===== config.mk =====
export PLATFORM = asap7
export DESIGN_NAME = fetch_decode_queue
export DESIGN_NICKNAME = d
export VERILOG_FILES = /design/src/rtl/fetch_decode_queue.sv
export SDC_FILE = /design/constraint.sdc
export NUM_CORES = 1
export LEC_CHECK = 0
export BUFFER_PORTS_ARGS = -buffer_cell BUFx3_ASAP7_75t_R
export CAP_MARGIN = 0
export CORE_MARGIN = 2.5
export CORE_UTILIZATION = 30
export CORNER = TC
export DETAILED_ROUTE_END_ITERATION = 8
export HOLD_SLACK_MARGIN = 10.0
export PLACE_DENSITY = 0.47
export SYNTH_ARGS = -nofsm -noshare
export SYNTH_HDL_FRONTEND = slang
export SYNTH_SLANG_ARGS = --single-unit

===== constraint.sdc =====
# times in ps, capacitances in fF
create_clock -name clk -period 375 [get_ports clk]
set_input_delay 56.25 -clock clk [delete_from_list [all_inputs] [get_ports clk]]
set_output_delay 56.25 -clock clk [all_outputs]
set_load 10 [all_outputs]

===== src/rtl/fetch_decode_queue.sv =====
// rtl/fetch_decode_queue.sv - fetch-to-decode instruction queue with JAL predecode and redirect drop window
module fetch_decode_queue #(
    parameter int DEPTH       = 4,
    parameter int DROP_CYCLES = 2
) (
    input  logic        clk,
    input  logic        rst,
    input  logic        fetch_valid,
    input  logic [63:0] fetch_instr_pc,
    output logic        busy,
    output logic        jal,
    output logic [31:0] jal_addr,
    input  logic        jalr_jcond,
    output logic        dec_valid,
    output logic [31:0] dec_instr,
    output logic [31:0] dec_pc,
    input  logic        dec_ready
);
    localparam int AW  = $clog2(DEPTH);
    localparam int CW  = AW + 1;
    localparam int DCW = $clog2(DROP_CYCLES + 1);

    localparam logic [0:0] ST_NORMAL = 1'b0;
    localparam logic [0:0] ST_DROP   = 1'b1;

    logic [63:0]    mem_q [DEPTH];
    logic [AW-1:0]  wptr_q, wptr_d;
    logic [AW-1:0]  rptr_q, rptr_d;
    logic [CW-1:0]  count_q, count_d;
    logic [0:0]     state_q, state_d;
    logic [DCW-1:0] drop_cnt_q, drop_cnt_d;
    logic           jal_q, jal_d;
    logic [31:0]    jal_addr_q, jal_addr_d;

    logic        full;
    logic        busy_int;
    logic        not_empty;
    logic        accept;
    logic        pop;
    logic        is_jal;
    logic [31:0] in_instr;
    logic [31:0] in_pc;
    logic [31:0] jal_imm;
    logic [63:0] head;

    assign in_instr  = fetch_instr_pc[63:32];
    assign in_pc     = fetch_instr_pc[31:0];
    assign full      = (count_q == CW'(DEPTH));
    assign not_empty = (count_q != '0);
    // busy looks only at the registered count, so a same-cycle pop never frees a slot
    assign busy_int  = full || (state_q == ST_DROP);
    assign accept    = fetch_valid && !busy_int && !jalr_jcond && !rst;
    assign pop       = not_empty && dec_ready && !jalr_jcond && !rst;
    assign is_jal    = (in_instr[6:0] == 7'b1101111);
    assign jal_imm   = {{11{in_instr[31]}}, in_instr[31], in_instr[19:12],
                        in_instr[20], in_instr[30:21], 1'b0};
    assign head      = mem_q[rptr_q];

    always_comb begin
        wptr_d     = wptr_q;
        rptr_d     = rptr_q;
        count_d    = count_q;
        state_d    = state_q;
        drop_cnt_d = drop_cnt_q;
        jal_d      = 1'b0;
        jal_addr_d = jal_addr_q;
        if (jalr_jcond) begin
            wptr_d     = '0;
            rptr_d     = '0;
            count_d    = '0;
            state_d    = ST_NORMAL;
            drop_cnt_d = '0;
        end else begin
            if (accept) begin
                wptr_d = wptr_q + 1'b1;
            end
            if (pop) begin
                rptr_d = rptr_q + 1'b1;
            end
            case ({accept, pop})
                2'b10:   count_d = count_q + 1'b1;
                2'b01:   count_d = count_q - 1'b1;
                default: count_d = count_q;
            endcase
            if (state_q == ST_DROP) begin
                if (drop_cnt_q <= DCW'(1)) begin
                    state_d    = ST_NORMAL;
                    drop_cnt_d = '0;
                end else begin
                    drop_cnt_d = drop_cnt_q - 1'b1;
                end
            end
            // A JAL is still enqueued; fetch is told to redirect and the stale beats behind it are dropped
            if (accept && is_jal) begin
                state_d    = ST_DROP;
                drop_cnt_d = DCW'(DROP_CYCLES);
                jal_d      = 1'b1;
                jal_addr_d = in_pc + jal_imm;
            end
        end
    end

    always_ff @(posedge clk) begin
        if (rst) begin
            wptr_q     <= '0;
            rptr_q     <= '0;
            count_q    <= '0;
            state_q    <= ST_NORMAL;
            drop_cnt_q <= '0;
            jal_q      <= 1'b0;
            jal_addr_q <= '0;
            for (int i = 0; i < DEPTH; i++) begin
                mem_q[i] <= '0;
            end
        end else begin
            wptr_q     <= wptr_d;
            rptr_q     <= rptr_d;
            count_q    <= count_d;
            state_q    <= state_d;
            drop_cnt_q <= drop_cnt_d;
            jal_q      <= jal_d;
            jal_addr_q <= jal_addr_d;
            if (accept) begin
                mem_q[wptr_q] <= fetch_instr_pc;
            end
        end
    end

    // Outputs are forced quiet while reset is held, not only after the reset edge
    assign busy      = !rst && busy_int;
    assign dec_valid = !rst && not_empty;
    assign dec_instr = rst ? 32'h0 : head[63:32];
    assign dec_pc    = rst ? 32'h0 : head[31:0];
    assign jal       = jal_q;
    assign jal_addr  = jal_addr_q;
endmodule


===== asap7_excerpts/config.mk =====
# From asap7/config.mk (excerpt)
# The design's config.mk overrides what is set with ?=.
export DONT_USE_CELLS          = *x1p*_ASAP7* *xp*_ASAP7*
export DONT_USE_CELLS          += SDF* ICG*
export IO_PLACER_H             ?= M4
export IO_PLACER_V             ?= M5
export MIN_ROUTING_LAYER       ?= M2
export MIN_CLK_ROUTING_LAYER   ?= M4
export MAX_ROUTING_LAYER       ?= M7

===== asap7_excerpts/tech.lef =====
# From asap7/lef/asap7_tech_1x_201209.lef (excerpt)
LAYER M2
  TYPE ROUTING ;
  DIRECTION HORIZONTAL ;
  WIDTH 0.018 ;
  PITCH 0.045 0.036 ;
END M2
LAYER M3
  TYPE ROUTING ;
  DIRECTION VERTICAL ;
  PITCH 0.036 ;
  WIDTH 0.018 ;
END M3
LAYER M4
  TYPE ROUTING ;
  DIRECTION HORIZONTAL ;
  PITCH 0.048 ;
  WIDTH 0.024 ;
END M4
LAYER M5
  TYPE ROUTING ;
  DIRECTION VERTICAL ;
  PITCH 0.048 ;
  WIDTH 0.024 ;
END M5
LAYER M6
  TYPE ROUTING ;
  DIRECTION HORIZONTAL ;
  PITCH 0.064 ;
  WIDTH 0.032 ;
END M6
LAYER M7
  TYPE ROUTING ;
  DIRECTION VERTICAL ;
  PITCH 0.064 ;
  WIDTH 0.032 ;
  TYPE ROUTING ;
  DIRECTION VERTICAL ;
END M7
# From asap7/lef/asap7sc7p5t_28_R_1x_220121a.lef (excerpt)
SITE asap7sc7p5t
  CLASS CORE ;
  SIZE 0.054 BY 0.270 ;
END asap7sc7p5t

===== asap7_excerpts/setRC.tcl =====
# From asap7/setRC.tcl (excerpt)
# Resistance in kohm and capacitance in fF, per um of wire. Final timing uses extracted values instead.
set_layer_rc -layer M2 -resistance 4.62311E-02 -capacitance 1.84542E-01
set_layer_rc -layer M3 -resistance 3.63251E-02 -capacitance 1.53955E-01
set_layer_rc -layer M4 -resistance 2.03083E-02 -capacitance 1.89434E-01
set_layer_rc -layer M5 -resistance 1.93005E-02 -capacitance 1.71593E-01
set_layer_rc -layer M6 -resistance 1.18619E-02 -capacitance 1.76146E-01
set_layer_rc -layer M7 -resistance 1.25311E-02 -capacitance 1.47030E-01
set_wire_rc -signal -resistance 3.23151E-02 -capacitance 1.73323E-01
set_wire_rc -clock -resistance 5.13971E-02 -capacitance 1.44549E-01

===== asap7_excerpts/cells.lib =====
/* Parts of the Liberty data used for synthesis and timing (excerpt, values as in the source). It
   holds, for a selection of cell families, the type with the most instances after synthesis of run
   1. Some cells of the worst setup path after synthesis of run 1 are included. Some of that path's
   arcs have their delay table, with only the index points near the path's slews and loads. Of an
   arc's conditions, only those that set its delay on the path are kept. The other tables are
   samples, cut to their first index points. All files have the units and conditions of the first.
   Other cells, attributes and tables are omitted. */
/* asap7/lib/NLDM/asap7sc7p5t_AO_RVT_TT_nldm_211120.lib.gz */
library (asap7sc7p5t_AO_RVT_TT_nldm_211120) {
  delay_model : table_lookup;
  capacitive_load_unit (1,ff);
  leakage_power_unit : "1pW";
  time_unit : "1ps";
  voltage_unit : "1V";
  nom_temperature : 25;
  nom_voltage : 0.7;
  operating_conditions (PVT_0P7V_25C) {
    process : 1;
    temperature : 25;
    voltage : 0.7;
  }
  lu_table_template (delay_template_7x7_x1) {
    variable_1 : input_net_transition;
    variable_2 : total_output_net_capacitance;
  }
  cell (AO21x1_ASAP7_75t_R) {
    area : 0.08748;
    pin (Y) {
      direction : output;
      function : "(A1 * A2) + (B)";
      timing () {
        related_pin : "A1";
        timing_sense : positive_unate;
        timing_type : combinational;
        cell_fall (delay_template_7x7_x1) {
          index_1 ("10, 20, 40");
          index_2 ("1.44, 2.88");
          values ( \
            "24.2102, 29.479", \
            "27.4572, 32.7291", \
            "33.0527, 38.3962" \
          );
        }
      }
    }
    pin (A1) {
      direction : input;
      capacitance : 0.556025;
    }
    pin (A2) {
      direction : input;
      capacitance : 0.57002;
    }
    pin (B) {
      direction : input;
      capacitance : 0.570737;
    }
  }
}
/* asap7/lib/NLDM/asap7sc7p5t_INVBUF_RVT_TT_nldm_220122.lib.gz */
library (asap7sc7p5t_INVBUF_RVT_TT_nldm_211120) {
  lu_table_template (delay_template_7x7_x1) {
    variable_1 : input_net_transition;
    variable_2 : total_output_net_capacitance;
  }
  cell (BUFx2_ASAP7_75t_R) {
    area : 0.0729;
    leakage_power () {
      value : 136.426;
    }
    pin (Y) {
      direction : output;
      function : "A";
    }
    pin (A) {
      direction : input;
      capacitance : 0.534279;
    }
  }
  cell (BUFx6f_ASAP7_75t_R) {
    area : 0.1458;
    pin (Y) {
      direction : output;
      function : "A";
      timing () {
        related_pin : "A";
        timing_sense : positive_unate;
        timing_type : combinational;
        cell_fall (delay_template_7x7_x1) {
          index_1 ("10, 20");
          index_2 ("2.88, 5.76");
          values ( \
            "17.6858, 19.9362", \
            "21.2604, 23.4789" \
          );
        }
      }
    }
    pin (A) {
      direction : input;
      capacitance : 1.20287;
    }
  }
  cell (INVx1_ASAP7_75t_R) {
    area : 0.04374;
    leakage_power () {
      value : 51.1588;
    }
    pin (Y) {
      direction : output;
      function : "!A";
    }
    pin (A) {
      direction : input;
      capacitance : 0.619928;
    }
  }
}
/* asap7/lib/NLDM/asap7sc7p5t_OA_RVT_TT_nldm_211120.lib.gz */
library (asap7sc7p5t_OA_RVT_TT_nldm_211120) {
  lu_table_template (delay_template_7x7_x1) {
    variable_1 : input_net_transition;
    variable_2 : total_output_net_capacitance;
  }
  cell (OA21x2_ASAP7_75t_R) {
    area : 0.10206;
    leakage_power () {
      value : 177.822;
    }
    pin (Y) {
      direction : output;
      function : "(A1 * B) + (A2 * B)";
      timing () {
        related_pin : "A2";
        timing_sense : positive_unate;
        timing_type : combinational;
        cell_rise (delay_template_7x7_x1) {
          index_1 ("5, 10, 20");
          index_2 ("1.44, 2.88, 5.76");
          values ( \
            "20.4887, 24.1613, 30.5242", \
            "21.9589, 25.6327, 31.9927", \
            "25.0815, 28.7889, 35.1427" \
          );
        }
      }
    }
    pin (A1) {
      direction : input;
      capacitance : 0.554684;
    }
    pin (A2) {
      direction : input;
      capacitance : 0.584891;
    }
    pin (B) {
      direction : input;
      capacitance : 0.572654;
    }
  }
}
/* asap7/lib/NLDM/asap7sc7p5t_SEQ_RVT_TT_nldm_220123.lib */
library (asap7sc7p5t_SEQ_RVT_TT_nldm_220123) {
  power_lut_template (passive_power_template_7x1) {
    variable_1 : input_transition_time;
  }
  cell (DFFHQNx1_ASAP7_75t_R) {
    area : 0.2916;
    leakage_power () {
      value : 229.737;
    }
    pin (QN) {
      direction : output;
      function : "IQN";
    }
    pin (CLK) {
      direction : input;
      capacitance : 0.474736;
      internal_power () {
        when : "(!D * !QN)";
        fall_power (passive_power_template_7x1) {
          index_1 ("5, 10, 20");
          values ( \
            "0.573837, 0.570405, 0.564506" \
          );
        }
      }
    }
    pin (D) {
      direction : input;
      capacitance : 0.558822;
    }
    ff (IQN,IQNN) {
      clocked_on : "CLK";
      next_state : "!D";
    }
  }
}
/* asap7/lib/NLDM/asap7sc7p5t_SIMPLE_RVT_TT_nldm_211120.lib.gz */
library (asap7sc7p5t_SIMPLE_RVT_TT_nldm_211120) {
  lu_table_template (delay_template_7x7_x1) {
    variable_1 : input_net_transition;
    variable_2 : total_output_net_capacitance;
  }
  cell (AND2x2_ASAP7_75t_R) {
    area : 0.08748;
    pin (Y) {
      direction : output;
      function : "(A * B)";
      timing () {
        related_pin : "A";
        timing_sense : positive_unate;
        timing_type : combinational;
        cell_fall (delay_template_7x7_x1) {
          index_1 ("5, 10");
          index_2 ("1.44, 2.88");
          values ( \
            "19.9919, 23.1239", \
            "21.725, 24.9537" \
          );
        }
      }
    }
    pin (A) {
      direction : input;
      capacitance : 0.483326;
    }
    pin (B) {
      direction : input;
      capacitance : 0.526322;
    }
  }
  cell (FAx1_ASAP7_75t_R) {
    area : 0.20412;
    pin (CON) {
      direction : output;
      function : "(!A * !B) + (!A * !CI) + (!B * !CI)";
      timing () {
        related_pin : "CI";
        timing_sense : negative_unate;
        timing_type : combinational;
        when : "(!A * B)";
        cell_rise (delay_template_7x7_x1) {
          index_1 ("5, 10, 20, 40");
          index_2 ("1.44, 2.88");
          values ( \
            "24.3588, 35.7799", \
            "25.8776, 37.3081", \
            "28.9828, 40.3977", \
            "35.5839, 47.0042" \
          );
        }
      }
    }
    pin (SN) {
      direction : output;
      function : "(A * B * !CI) + (A * !B * CI) + (!A * B * CI) + (!A * !B * !CI)";
    }
    pin (A) {
      direction : input;
      capacitance : 1.82696;
    }
    pin (B) {
      direction : input;
      capacitance : 1.99671;
    }
    pin (CI) {
      direction : input;
      capacitance : 1.49446;
    }
  }
  cell (XOR2x2_ASAP7_75t_R) {
    area : 0.16038;
    pin (Y) {
      direction : output;
      function : "(A * !B) + (!A * B)";
      timing () {
        related_pin : "B";
        timing_sense : negative_unate;
        timing_type : combinational;
        when : "A";
        cell_rise (delay_template_7x7_x1) {
          index_1 ("10, 20, 40");
          index_2 ("1.44, 2.88");
          values ( \
            "34.2749, 38.0655", \
            "37.7394, 41.5295", \
            "43.6157, 47.4716" \
          );
        }
      }
    }
    pin (A) {
      direction : input;
      capacitance : 0.920837;
    }
    pin (B) {
      direction : input;
      capacitance : 0.972031;
    }
  }
}

=== Word level (Yosys, flattened, before mapping) ===
Memory sizes are Yosys's and may differ from the RTL's. A register that Yosys moved wholly into a read port is not among the register bits.
Index checks and enable logic that the tools add are counted.
W data, S select, Z words.

* $add $sub $neg: 6
* $lt $le $gt $ge: 1
* Equal/unequal tests: 4
* Multiplexer cells: 20
* Bitwise operators: 1
* Reduce and logical (&&, ||, !) cells: 20

{| class="wikitable"
|+ Operators by type and width
! kind !! number
|-
| $mux W32 || 2
|-
| $mux W64 || 1
|-
| $reduce_or A64 Y1 || 1
|-
| $add A32 B32 Y32 || 1
|-
| $mux W2 || 6
|-
| $mux W1 || 10
|-
| $logic_and A1 B1 Y1 || 9
|-
| $eq A7 B7 Y1 const B || 1
|-
| $pmux W3 S2 || 1
|-
| $add A2 B1 Y2 const B || 2
|-
| $reduce_bool A2 Y1 || 2
|-
| $add A3 B1 Y3 const B || 1
|-
| $eq A3 B3 Y1 const B || 1
|-
| $logic_not A1 Y1 || 3
|-
| $reduce_bool A3 Y1 || 1
|-
| $reduce_or A3 Y1 || 1
|-
| $sub A3 B1 Y3 const B || 1
|-
| $eq A2 B1 Y1 const B || 1
|-
| $eq A2 B2 Y1 const B || 1
|-
| $le A2 B1 Y1 const B || 1
|-
| $reduce_and A2 Y1 || 1
|-
| $reduce_or A2 Y1 || 1
|-
| $sub A2 B1 Y2 const B || 1
|-
| $logic_or A1 B1 Y1 || 1
|-
| $not A1 Y1 || 1
|}

* Flip-flop bits (word level): 43
* Bits in writable memories: 256
* Input port bits: 69
* Output and inout port bits: 99
* Memories kept: 1

{| class="wikitable"
|+ Memories
! name !! words !! bits a word !! read ports !! clocked after Yosys merged registers in !! write ports !! line !! source
|-
| mem_q || 4 || 64 || 1 || 1 || 4 || 26 || <nowiki>logic [63:0] mem_q [DEPTH];</nowiki>
|}

=== Logic depth before layout (Yosys ltp) ===
Gate-level depths: netlist of run 1.

* Word-level depth: 11
* Gate-level depth with buffers: 12

=== Worst setup path after synthesis of run 1 ===
Ideal clock, no wire load.

* Kind: input to register
* Start point: in fetch_instr_pc[53]
* End point: reg jal_addr_q[19], in the netlist jal_addr[19]
* Arrival: 336.1 ps
* Required time: 356.9 ps
* Setup slack: 20.8 ps
* Cell stages on the path: 12
* Path through: AND2x2 FAx1 INVx1 MAJx2 OAI21x1 OAI21x1 AO21x1 AO221x1 BUFx6f AO21x1 XOR2x2 OA21x2

* Cells in the longest elaborated chain, start to end: 1

{| class="wikitable"
|+ RTL lines
! what !! line !! source
|-
| start, declared || 9 || <nowiki>input logic [63:0] fetch_instr_pc,</nowiki>
|-
| $add A32 B32 Y32 || 98 || <nowiki>jal_addr_d = in_pc + jal_imm;</nowiki>
|-
| end signal, assigned || 122 || <nowiki>jal_addr_q <= jal_addr_d;</nowiki>
|-
| end, declared || 33 || <nowiki>logic [31:0] jal_addr_q, jal_addr_d;</nowiki>
|}

Every way passes these cells.
A chain may end at the register's enable or synchronous reset.

=== Use of the excerpt's cells after synthesis of run 1 ===
{| class="wikitable"
|+ Instances and area
! cell type !! number !! area (µm²)
|-
| DFFHQNx1 || 301 || 87.772
|-
| OA21x2 || 298 || 30.414
|-
| INVx1 || 180 || 7.873
|-
| BUFx2 || 177 || 12.903
|-
| AO21x1 || 112 || 9.798
|-
| AND2x2 || 43 || 3.762
|-
| XOR2x2 || 40 || 6.415
|-
| FAx1 || 1 || 0.204
|-
| BUFx6f || 1 || 0.146
|-
| types not in the excerpt (25) || 689 || 74.445
|-
| total || 1842 || 233.732
|}

=== Worst setup path after synthesis of run 1, arc by arc ===
Ideal clock, no wire load.

* Kind: input to register
* Input arrival: 56.2 ps

{| class="wikitable"
|+ Arcs
! cell type !! pins !! edges !! input transition (ps) !! fanout !! output load (fF) !! cell delay (ps)
|-
| AND2x2 || A->Y || fall->fall || 0.0 || 1 || 1.49 || 18.4
|-
| FAx1 || CI->CON || fall->rise || 10.2 || 2 || 1.59 || 27.1
|-
| INVx1 || A->Y || rise->fall || 47.7 || 1 || 0.96 || 15.7
|-
| MAJx2 || C->Y || fall->fall || 17.3 || 1 || 0.95 || 29.6
|-
| OAI21x1 || A2->Y || fall->rise || 10.7 || 2 || 2.08 || 17.2
|-
| OAI21x1 || A1->Y || rise->fall || 25.9 || 4 || 2.50 || 17.4
|-
| AO21x1 || A1->Y || fall->fall || 21.6 || 2 || 1.44 || 27.9
|-
| AO221x1 || B2->Y || fall->fall || 14.6 || 1 || 1.20 || 32.5
|-
| BUFx6f || A->Y || fall->fall || 15.5 || 6 || 4.37 || 20.8
|-
| AO21x1 || A2->Y || fall->fall || 9.7 || 1 || 0.96 || 21.3
|-
| XOR2x2 || B->Y || fall->rise || 11.5 || 1 || 0.58 || 32.5
|-
| OA21x2 || A2->Y || rise->rise || 9.1 || 1 || 0.56 || 19.4
|}

* Arrival: 336.1 ps
* Required time: 356.9 ps
* Setup slack: 20.8 ps

==> results of run 1 <==
state kept, by name (all words and copies together), names as in the netlist, named ones only:
name,count
mem_q,256
jal_addr,32
count_q,3
drop_cnt_q,2
rptr_q,2
wptr_q,2
jal,1
state_q,1
power by group:
group	total [mW]	internal [mW]	switching, mW	leakage (nW)
Sequential	1.03	1.00	0.0249	66.8
Clock	0.754	0.385	0.369	11.3
Combinational	0.438	0.211	0.227	227
cell type report:
cell class                      instances  area, sq um  share of cell area (%)
Sequential cell                       301         87.8                    31.8
Clock buffer                           26         6.71                    2.43
Inverter                              180         7.99                    2.89
Timing Repair Buffer                  351         40.1                    14.5
Tap cell                              256         7.46                    2.70
Clock inverter                          8        0.991                   0.359
Multi-Input combinational cell       1177          125                    45.3
kinds of logic after synthesis:
kind of cell | count (synthesis) | synth area share [%]
compound gates | 788 | 36.3
buf+inv | 364 | 9.18
simple gates | 312 | 11.9
flops | 301 | 37.6
xor+xnor | 61 | 4.22
fa+ha+maj | 16 | 0.929
placed cells by master (no fill, tap or decap), drive strengths merged, types with 8 or more instances in the layout:
cell,synthesis,layout
AND2,45,45
AND3,83,83
AND4,10,10
AO21,115,115
AO32,68,68
BUF,184,377
DFFHQN,301,301
INV,180,187
MAJ,15,15
NAND2,141,141
NOR2,8,8
OA21,298,298
OA211,152,152
OAI21,134,134
OR3,13,13
XNOR2,21,21
XOR2,40,40
through the flow:
step | cells | util (%)
after floorplan | 1842 | -
after global placement | 2139 | 32.6
after detailed placement | 2139 | 32.6
after CTS | 2277 | 35.4
after global routing | 2299 | 36.0
final | 2299 | 36.0
worst max-delay path, stage by stage (launching register included):
cell	delay, ps
DFFHQNx3	75
BUFx6f	27
BUFx12f	24
BUFx12f	25
NAND2x1	13
OA211x2	30
OA21x2	25
BUFx6f	23
timing repair:
action	4_1_cts	5_1_grt
setup buffers	4	5
setup endpoints to repair	64	81
endpoints found under the hold margin	246	9
pin swaps	7	16
gates resized for setup	154	61
hold buffers	89	7
cloned	11	10
path summary, 6_finish.rpt:
check	from	endpoint	slack, ps	cells after the start
hold / removal	fetch_instr_pc[46]	mem_q[0][46]$_SDFFCE_PN0P_	15	3
setup / recovery	flip-flop	dec_pc[21]	-26	7
setup reg to reg	count_q[0]$_SDFFE_PP0P_	mem_q[0][36]$_SDFFCE_PN0P_	18	8
hold reg to reg	mem_q[3][56]$_DFFE_PP_	mem_q[3][56]$_DFFE_PP_	65	2
layer usage:
layer / track usage (%) / part of all wire [%]
M7: 0 / 0
M6: 0 / 0
M5: 1.32 / 2.6
M4: 2.00 / 8.8
M3: 14.8 / 46
M2: 18.3 / 42
==> impl_summary.log, run 1 <==
[metrics] outcome: finished with violations
[metrics] failing checks: setup timing
[metrics] worst rel slew slack: 30.2%
[metrics] buffer depth of the longest clock path: 3
[metrics] clock skew after layout: around 9.5 ps
[metrics] total inserted antenna cells: 0
[metrics] DR DRC count: 0
[metrics] unrepaired setup endpoints after global routing: true
[metrics] most numerous cell in the Yosys netlist: DFFHQNx1
[metrics] pin count of the biggest net entering global routing: 80
[metrics] final net count: 2100
[metrics] clock slew seen by the registers of the worst setup and hold paths: 18 ps
[metrics] RePlAce Congestion: 0.547
[metrics] initial cell density of the core: roughly 30%
[metrics] Post-DRT Antenna Nets: 0
[metrics] routed length per instance: 3.12 microns
[metrics] DRC marker count from the first detailed-route iteration: 373
[metrics] Setup Viol. Count Final: 64
[metrics] width of the die: 32.9 microns
[metrics] highest net fanout along the worst path: 19
[metrics] total number of vias: around 18000
[metrics] minimum clock period: between 400 and 500 ps
[metrics] total M3 wirelength after detailed routing: between 3000 and 4000 microns
[metrics] CP Data Required Time: 319 ps
[metrics] total clock sinks: between 300 and 400
[metrics] core region area: 767 sq um
[metrics] number of slew-limit violations in the final report: 0
[metrics] number of buffers inserted during clock tree synthesis: 19
[metrics] fmax: 2.50 GHz
[metrics] later-pin clock latency in the skew report: 91 ps
[metrics] max-cap check violation count: 0
[metrics] Syn Std Cell Area: around 230 sq um
[metrics] Net Count, Synth: 1912
[metrics] overall fraction of global-route tracks in use: between 7 and 8%
[metrics] Worst EP arrival: 344 ps
[metrics] num rows: a little over 100
[metrics] height of the chip: about 33 microns
[metrics] pre-CTS setup slack: -11.2 ps
[metrics] cell accounting for the most synthesized area: DFFHQNx1
[metrics] YS warnings: 1
[metrics] number of detailed-routing iterations run before antenna repair: 4
[metrics] number of distinct library cells after synthesis: 34
[metrics] area of the die: roughly 1100 sq um
[metrics] power density over the cells: about 8000 nW/um^2
[metrics] power consumption: roughly 2.2 mW
[metrics] number of instances in the synthesized netlist: approximately 1800
[metrics] Top Ports: 168
[metrics] Via density: between 7 and 8
[metrics] part of the cycle the worst path needs: 107%
[metrics] Final Hold Fails: 0
[metrics] dominant register cell in the synthesized netlist: DFFHQNx1
[metrics] final cell area excluding filler cells: 276 sq um
[metrics] Critical Path End Type: primary output
[metrics] WL M2: approximately 3000 microns
[metrics] filler instances: between 3000 and 4000
[metrics] clock tree from TritonCTS: built
[metrics] total wirelength of the detailed-routed design: around 7200 microns
[metrics] post-route worst setup slack: -25.6 ps
[metrics] cell types with the largest area share after synthesis: DFFHQNx1, OA21x2, OA211x2
[metrics] slew at the pin with the worst max-slew slack: ~220 ps
[metrics] via count of the first global-routing pass: between 15000 and 20000
[metrics] signed area change from the synthesized netlist to the final layout: 18.2%
[metrics] synthesis-stage register bit count: 301
[metrics] GR Overflow Total: 0
[metrics] worst hold path type: in2reg
[metrics] Leakage Power: around 310 nW
[metrics] Detail Route M4 WL: approximately 630 microns
[metrics] share of final-layout standard cells stronger than drive strength 1: a little under half
[metrics] Setup TNS: -1139 ps
[metrics] post-synthesis async set-or-reset flop share: 0%
[metrics] detailed-placement wirelength estimate: about 4500 microns
[metrics] cell types with the highest counts after synthesis: DFFHQNx1, OA21x2, INVx1
[metrics] share of the synthesized area in the top cell type: a little under two fifths
[metrics] Max VDD drop: roughly 3600 uV
[metrics] Post-Route Hold Slack: 14.6 ps
[metrics] per-instance average area after synthesis: 0.127 sq um
[metrics] sequential area share after synthesis: a little under two fifths
[metrics] start-to-end type of the worst setup path: reg2out
[metrics] placed cell areas: 250 sq um
[metrics] sort of element at the start of the critical path: flip-flop
[metrics] Max H-tree Level: 1
[metrics] IO Port Bufs: between 150 and 200
[metrics] global-route wire length before repair: 10100 microns
[metrics] Clock Root Buffer: BUFx8
No activity file was read; power rests on OpenSTA's default activity.
==> run 2, diff against run 1 <==
CORE_MARGIN = 0.5   (was 2.5)
==> impl_summary.log, run 2 (same netlist as run 1, synthesis figures left out) <==
[metrics] start point of the worst hold path: fetch_instr_pc[40]
[metrics] internal cell power: 1.65 mW (+3.4%)
[metrics] num rows: 103 (+0.98%)
[metrics] total inserted antenna cells: 0 (unchanged)
[metrics] RePlAce Congestion: 0.543 (-0.82%)
[metrics] power consumption: 2.26 mW (+2.1%)
[metrics] clock tree from TritonCTS: built
[metrics] sequential power share: 45.3% (-0.9 points)
[metrics] share of final-layout standard cells stronger than drive strength 1: 47.4% (-0.51 points)
[metrics] grt M2 use: 23.7% (+5.4 points)
[metrics] width of the die: 28.9 microns (-12%)
[metrics] delay of the slowest cell on the worst path: 79 ps (+4 ps)
[metrics] buffer depth of the longest clock path: 3 (unchanged)
[metrics] commonest non-fill, non-tap cell in the layout: OA21x2
[metrics] utilization after layout: 35.3% (-0.67 points)
[metrics] number of buffers inserted during clock tree synthesis: 20 (+1)
[metrics] endpoint of the worst register-to-register path: mem_q[0][34]$_SDFFCE_PN0P_
[metrics] Crit Reg-Reg Startpoint: count_q[2]$_SDFFE_PP0P_
[metrics] worst rel slew slack: 38.3% (+8.1 points)
[metrics] CP Data Required Time: 319 ps (about the same)
[metrics] Leakage Power: 297 nW (-2.7%)
[metrics] proportion of power drawn by combinational gates: 19.3% (-0.5 points)
[metrics] depth of the most critical reg-to-reg path: 7 (-1)
[metrics] minimum clock period: 395 ps (-5.64 ps)
[metrics] total clock sinks: 301 (unchanged)
[metrics] flop-to-flop setup slack: 10 ps (-8 ps)
[metrics] Final Hold Fails: 0 (unchanged)
[metrics] IO Port Bufs: 167 (unchanged)
[metrics] routed length per instance: 2.97 microns (-4.8%)
[metrics] GR M4 Demand/Resource: 2.00% (-0.0057 points)
[metrics] Worst EP arrival: 339 ps (-6 ps)
[metrics] Post-DRT Antenna Nets: 0 (unchanged)
[metrics] clock skew after layout: 6.76 ps (-2.72 ps)
[metrics] number of detailed-routing iterations run before antenna repair: 4 (unchanged)
[metrics] DR DRC count: 0 (unchanged)
[metrics] sort of element at the start of the critical path: flip-flop
[metrics] core region area: 775 sq um (+0.98%)
[metrics] height of the chip: 28.9 microns (-12%)
[metrics] total wirelength of the detailed-routed design: 6780 microns (-5.5%)
[metrics] Most flops, register: mem_q
[metrics] final net count: 2084 (-0.76%)
[metrics] Via density: 7.87 (about the same)
[metrics] share of total power consumed by net switching: 27.1% (-0.89 points)
[metrics] M3 usage in global routing: 19.1% (+4.3 points)
[metrics] overall fraction of global-route tracks in use: 9.49% (+2.0 points)
[metrics] worst hold path endpoint: mem_q[3][40]$_DFFE_PP_
[metrics] Max VDD drop: 3460 uV (-3.6%)
[metrics] highest-count cells in the layout ignoring fill and taps: OA21x2, DFFHQNx1, INVx1
[metrics] count of buffering cells on the critical path with inverters included: 3 (-1)
[metrics] later-pin clock latency in the skew report: 90 ps (about the same)
[metrics] detailed-placement wirelength estimate: 4300 microns (-4.6%)
[metrics] power density over the cells: 8270 nW/um^2 (+3.1%)
[metrics] cell-by-cell trace of the critical path: BUFx12f > BUFx16f > OA211x2 > OA21x2 > BUFx6f
[metrics] Setup Viol. Count Final: 64 (unchanged)
[metrics] clock slew seen by the registers of the worst setup and hold paths: 16 ps (-3 ps)
[metrics] Clock Root Buffer: BUFx8
[metrics] initial cell density of the core: 30.2% (-0.30 points)
[metrics] GR Overflow Total: 0 (unchanged)
[metrics] DRC marker count from the first detailed-route iteration: 448 (+20%)
[metrics] signed area change from the synthesized netlist to the final layout: 17.1%
[metrics] GRT Max-Usage Layer: M2
[metrics] part of the total power dissipated in the clock network: 35.4% (+1.4 points)
[metrics] global-route wire length before repair: 9740 microns (-3.2%)
[metrics] number of flip-flops in the largest register: 256 (unchanged)
[metrics] total number of vias: 18000 (-0.62%)
[metrics] area of the die: 836 sq um (-23%)
[metrics] filler instances: 3716 (+1.6%)
[metrics] outcome: finished with violations
[metrics] Max H-tree Level: 1 (unchanged)
[metrics] switching component of the power: 614 uW (-1.1%)
[metrics] highest net fanout along the worst path: 28 (+9)
[metrics] max-cap check violation count: 0 (unchanged)
[metrics] part of the cycle the worst path needs: 105% (-1.5 points)
[metrics] fmax: 2.53 GHz (+1.4%)
[metrics] post-route worst setup slack: -20.0 ps (+5.64 ps)
[metrics] instance count along the most critical hold path: 4 (+1)
[metrics] slew at the pin with the worst max-slew slack: 197 ps (-26.0 ps)
[metrics] Largest delay share family, worst path: buffers and inverters
[metrics] worst hold path type: in2reg
[metrics] unrepaired setup endpoints after global routing: true
[metrics] pin count of the biggest net entering global routing: 88 (+10%)
[metrics] Top Ports: 168 (unchanged)
[metrics] Critical Path End Type: primary output
[metrics] via count of the first global-routing pass: 15700 (+0.48%)
[metrics] number of slew-limit violations in the final report: 0 (unchanged)
[metrics] failing checks: setup timing
[metrics] start-to-end type of the worst setup path: reg2out
[metrics] CP max stage cell: DFFHQNx3
## run 2: changes by cell type in the layout (fill, tap and decap cells not counted), moves of 3 or more
cell	delta
BUFx6f	-7
BUFx12f	-9
BUFx2	-11
BUFx3	+9
BUFx10	+3
BUFx16f	+3
## run 2: routing by layer
layer,vias to the layer above,wire length (microns)
M7,-,0
M6,0,0
M5,0,111
M4,120,512
M3,896,3250
M2,10200,2910
M1,6751,-
## run 2: how the worst max path moves through the flow
stage	slack (ps)	depth (start not counted)	to	from
floorplan	21	12	jal_addr[19]$_SDFFE_PP0P_	fetch_instr_pc[53]
global placement	-22	13	jal_addr[23]$_SDFFE_PP0P_	fetch_instr_pc[53]
detailed placement	-22	13	jal_addr[23]$_SDFFE_PP0P_	fetch_instr_pc[53]
CTS	-18	5	dec_pc[0]	flip-flop
global route	-33	6	dec_pc[24]	flip-flop
finish	-20	5	dec_pc[26]	flip-flop
## run 2: power groups by stage
stage	logic (mW)	registers (mW)	clock network [mW]
4_1_cts	0.427	1.03	0.812
5_1_grt	0.456	1.02	0.842
2_1_floorplan	0.312	1.05	0
3_3_place_gp	0.405	1.06	0
3_5_place_dp	0.405	1.06	0
6_report	0.438	1.03	0.801
## run 2: worst register-to-register path: stages, from the launching register on
cell      delay, ps
DFFHQNx2         70
OA21x2           38
AND2x4           30
NAND2x1          20
OR3x1            45
BUFx10           39
OAI21x1          80
OA21x2           26
## run 2: cell type report
class / count / area, sq um / area share (%)
clock buffer: 30 / 7.80 / 2.85
clock inverter: 3 / 0.510 / 0.186
inverter: 180 / 7.96 / 2.91
multi-input combinational: 1177 / 125 / 45.7
sequential: 301 / 87.8 / 32.1
tap: 258 / 7.52 / 2.75
timing repair buffer: 334 / 37.1 / 13.6
## run 2: through the flow
step | std cells | area, sq um | hold slack, ps | setup WS, ps | TNS (ps)
after floorplan | 1842 | 234 | 59.0 | 20.8 | 0
after global placement | 2150 | 251 | 63.3 | -21.7 | -69.4
after detailed placement | 2150 | 251 | 63.9 | -22.2 | -76.9
after CTS | 2269 | 269 | 10.4 | -17.5 | -877
after global routing | 2283 | 274 | 10.0 | -32.6 | -1516
final | 2283 | 274 | 15.0 | -20.0 | -711
## run 2: timing repair
item / 4_1_cts / 5_1_grt
hold buffers: 79 / 7
cloned: 3 / 5
pin swaps: 18 / 7
hold endpoints to repair: 212 / 11
gates resized for setup: 85 / 103
setup endpoints to repair: 64 / 67
setup buffers: 5 / 2
==> run 3, diff against run 2 <==
SKIP_LAST_GASP = 1   (was default)
==> impl_summary.log, run 3 (same netlist as run 1, synthesis figures left out) <==
[metrics] RePlAce Congestion: 0.543 (unchanged)
[metrics] filler instances: 3720 (+0.11%)
[metrics] max-cap check violation count: 0 (unchanged)
[metrics] share of final-layout standard cells stronger than drive strength 1: 47.2% (-0.15 points)
[metrics] detailed-placement wirelength estimate: 4300 microns (unchanged)
[metrics] FF+latch area: 87.8 sq um (unchanged)
[metrics] via count of the first global-routing pass: 15700 (+0.013%)
[metrics] outcome: finished with violations
[metrics] core region area: 775 sq um (unchanged)
[metrics] number of detailed-routing iterations run before antenna repair: 4 (unchanged)
[metrics] highest-count cells in the layout ignoring fill and taps: OA21x2, DFFHQNx1, INVx1
[metrics] height of the chip: 28.9 microns (unchanged)
[metrics] total inserted antenna cells: 0 (unchanged)
[metrics] Post-DRT Antenna Nets: 0 (unchanged)
[metrics] Via density: 7.88 (about the same)
[metrics] total number of vias: 18000 (unchanged)
[metrics] multi-input gate area in the final layout: 125 sq um (about the same)
[metrics] worst rel slew slack: 37.6% (-0.65 points)
[metrics] Setup TNS: -899 ps (-187 ps)
[metrics] total wirelength of the detailed-routed design: 6780 microns (-0.13%)
[metrics] post-route worst setup slack: -22.5 ps (-2.54 ps)
[metrics] number of flip-flops in the largest register: 256 (unchanged)
[metrics] pin count of the biggest net entering global routing: 88 (unchanged)
[metrics] width of the die: 28.9 microns (unchanged)
[metrics] failing checks: setup timing
[metrics] number of slew-limit violations in the final report: 0 (unchanged)
[metrics] sort of element at the start of the critical path: flip-flop
[metrics] buffer depth of the longest clock path: 3 (unchanged)
[metrics] Critical Path End Type: primary output
[metrics] count of buffering cells on the critical path with inverters included: 3 (unchanged)
[metrics] Max VDD drop: 3460 uV (about the same)
[metrics] later-pin clock latency in the skew report: 90 ps (about the same)
[metrics] DR DRC count: 0 (unchanged)
[metrics] initial cell density of the core: 30.2% (unchanged)
[metrics] global-route wire length before repair: 9750 microns (about the same)
[metrics] minimum clock period: 398 ps (+2.54 ps)
[metrics] slew at the pin with the worst max-slew slack: 200 ps (+2.09 ps)
[metrics] power density over the cells: 8310 nW/um^2 (+0.47%)
[metrics] Setup Viol. Count Final: 64 (unchanged)
[metrics] worst hold path type: in2reg
[metrics] num rows: 103 (unchanged)
[metrics] clock skew after layout: 6.70 ps (-0.0588 ps)
[metrics] pre-CTS setup slack: -22.2 ps (unchanged)
[metrics] GR Overflow Total: 0 (unchanged)
[metrics] Largest delay share family, worst path: buffers and inverters
[metrics] signed area change from the synthesized netlist to the final layout: 16.1%
[metrics] part of the cycle the worst path needs: 106% (+0.68 points)
[metrics] Leakage Power: 289 nW (-2.6%)
[metrics] cell-by-cell trace of the critical path: BUFx12f > BUFx16f > NAND2x1 > OA211x2 > OA21x2 > BUFx4f
[metrics] clock tree from TritonCTS: built
[metrics] overall fraction of global-route tracks in use: 9.50% (about the same)
[metrics] Most flops, register: mem_q
[metrics] commonest non-fill, non-tap cell in the layout: OA21x2
[metrics] number of buffers inserted during clock tree synthesis: 20 (unchanged)
[metrics] CP max stage cell: DFFHQNx3
[metrics] area of the die: 836 sq um (unchanged)
[metrics] fmax: 2.52 GHz (-0.64%)
[metrics] start-to-end type of the worst setup path: reg2out
[metrics] Clock Root Buffer: BUFx8
[metrics] placed cell areas: 251 sq um (unchanged)
[metrics] highest net fanout along the worst path: 27 (-3.6%)
[metrics] Worst EP arrival: 341 ps (+3 ps)
[metrics] Top Ports: 168 (unchanged)
[metrics] total clock sinks: 301 (unchanged)
[metrics] clock slew seen by the registers of the worst setup and hold paths: 17 ps (about the same)
[metrics] IO Port Bufs: 167 (unchanged)
[metrics] unrepaired setup endpoints after global routing: true
[metrics] CP Data Required Time: 319 ps (about the same)
[metrics] final cell area excluding filler cells: 271 sq um (-0.84%)
[metrics] Final Hold Fails: 0 (unchanged)
[metrics] DRC marker count from the first detailed-route iteration: 435 (-2.9%)
[metrics] delay of the slowest cell on the worst path: 79 ps (about the same)
[metrics] Max H-tree Level: 1 (unchanged)
[metrics] final net count: 2082 (-0.096%)
[metrics] routed length per instance: 2.97 microns (about the same)
-- run 3: cell count changes in the layout (fill, tap and decap cells not counted), sizes merged --
| cell | change |
|---|---|
| BUF | -2 |
-- run 3: where the power goes --
group	switching, mW	leakage, nW	total, mW	internal, mW
registers	0.0242	66.8	1.03	1.00
clock network	0.363	12.4	0.800	0.438
logic	0.225	210	0.430	0.205
-- run 3: layout make-up --
cell class	instances	share of cell area, %
Sequential cell	301	32.4
Multi-Input combinational cell	1177	46.0
Clock buffer	30	2.87
Inverter	180	2.94
Tap cell	258	2.77
Clock inverter	3	0.188
Timing Repair Buffer	332	12.9
-- run 3: final timing paths --
path | startpoint | end | slack (ps) | cells past startpoint
max reg2reg | count_q[2]$_SDFFE_PP0P_ | mem_q[0][34]$_SDFFCE_PN0P_ | 9 | 7
max | flip-flop | dec_instr[21] | -23 | 6
min | fetch_instr_pc[48] | mem_q[1][48]$_SDFFCE_PN0P_ | 14 | 3
min reg2reg | mem_q[3][17]$_DFFE_PP_ | mem_q[3][17]$_DFFE_PP_ | 65 | 2
-- run 3: metal layers --
| layer | wire (microns) | GRT usage, % | part of all wire [%] |
|---|---|---|---|
| M2 | 2920 | 23.8 | 43 |
| M3 | 3240 | 19.1 | 48 |
| M4 | 510 | 2.01 | 7.5 |
| M5 | 112 | 1.18 | 1.7 |
| M6 | 0 | 0 | 0 |
| M7 | 0 | 0 | 0 |
-- run 3: repair_timing --
item                                   in CTS  in global routing
setup endpoints to repair                  64                 67
endpoints found under the hold margin     212                 11
gates resized for setup                    64                 62
setup buffers                               5                  1
hold buffers                               79                  7
pin swaps                                  16                  4
gates cloned                                3                  4
-- run 3: through the flow --
stage               instances  power [mW]  util (%)  hold slack, ps
floorplan                1842        1.37         -            59.0
global placement         2150        1.46      32.4            63.3
detailed placement       2150        1.46      32.4            63.9
CTS                      2269        2.26      34.6            10.4
global route             2281        2.31      35.0            10.0
finish                   2281        2.26      35.0            14.1
-- run 3: worst register-to-register path, delay by kind of cell, from the launching register on --
family / cells / stage delay (ps)
DFF: 1 / 70
and+or+nand+nor: 3 / 96
buffers and inverters: 1 / 38
AOI/OAI and AO/OA: 3 / 146
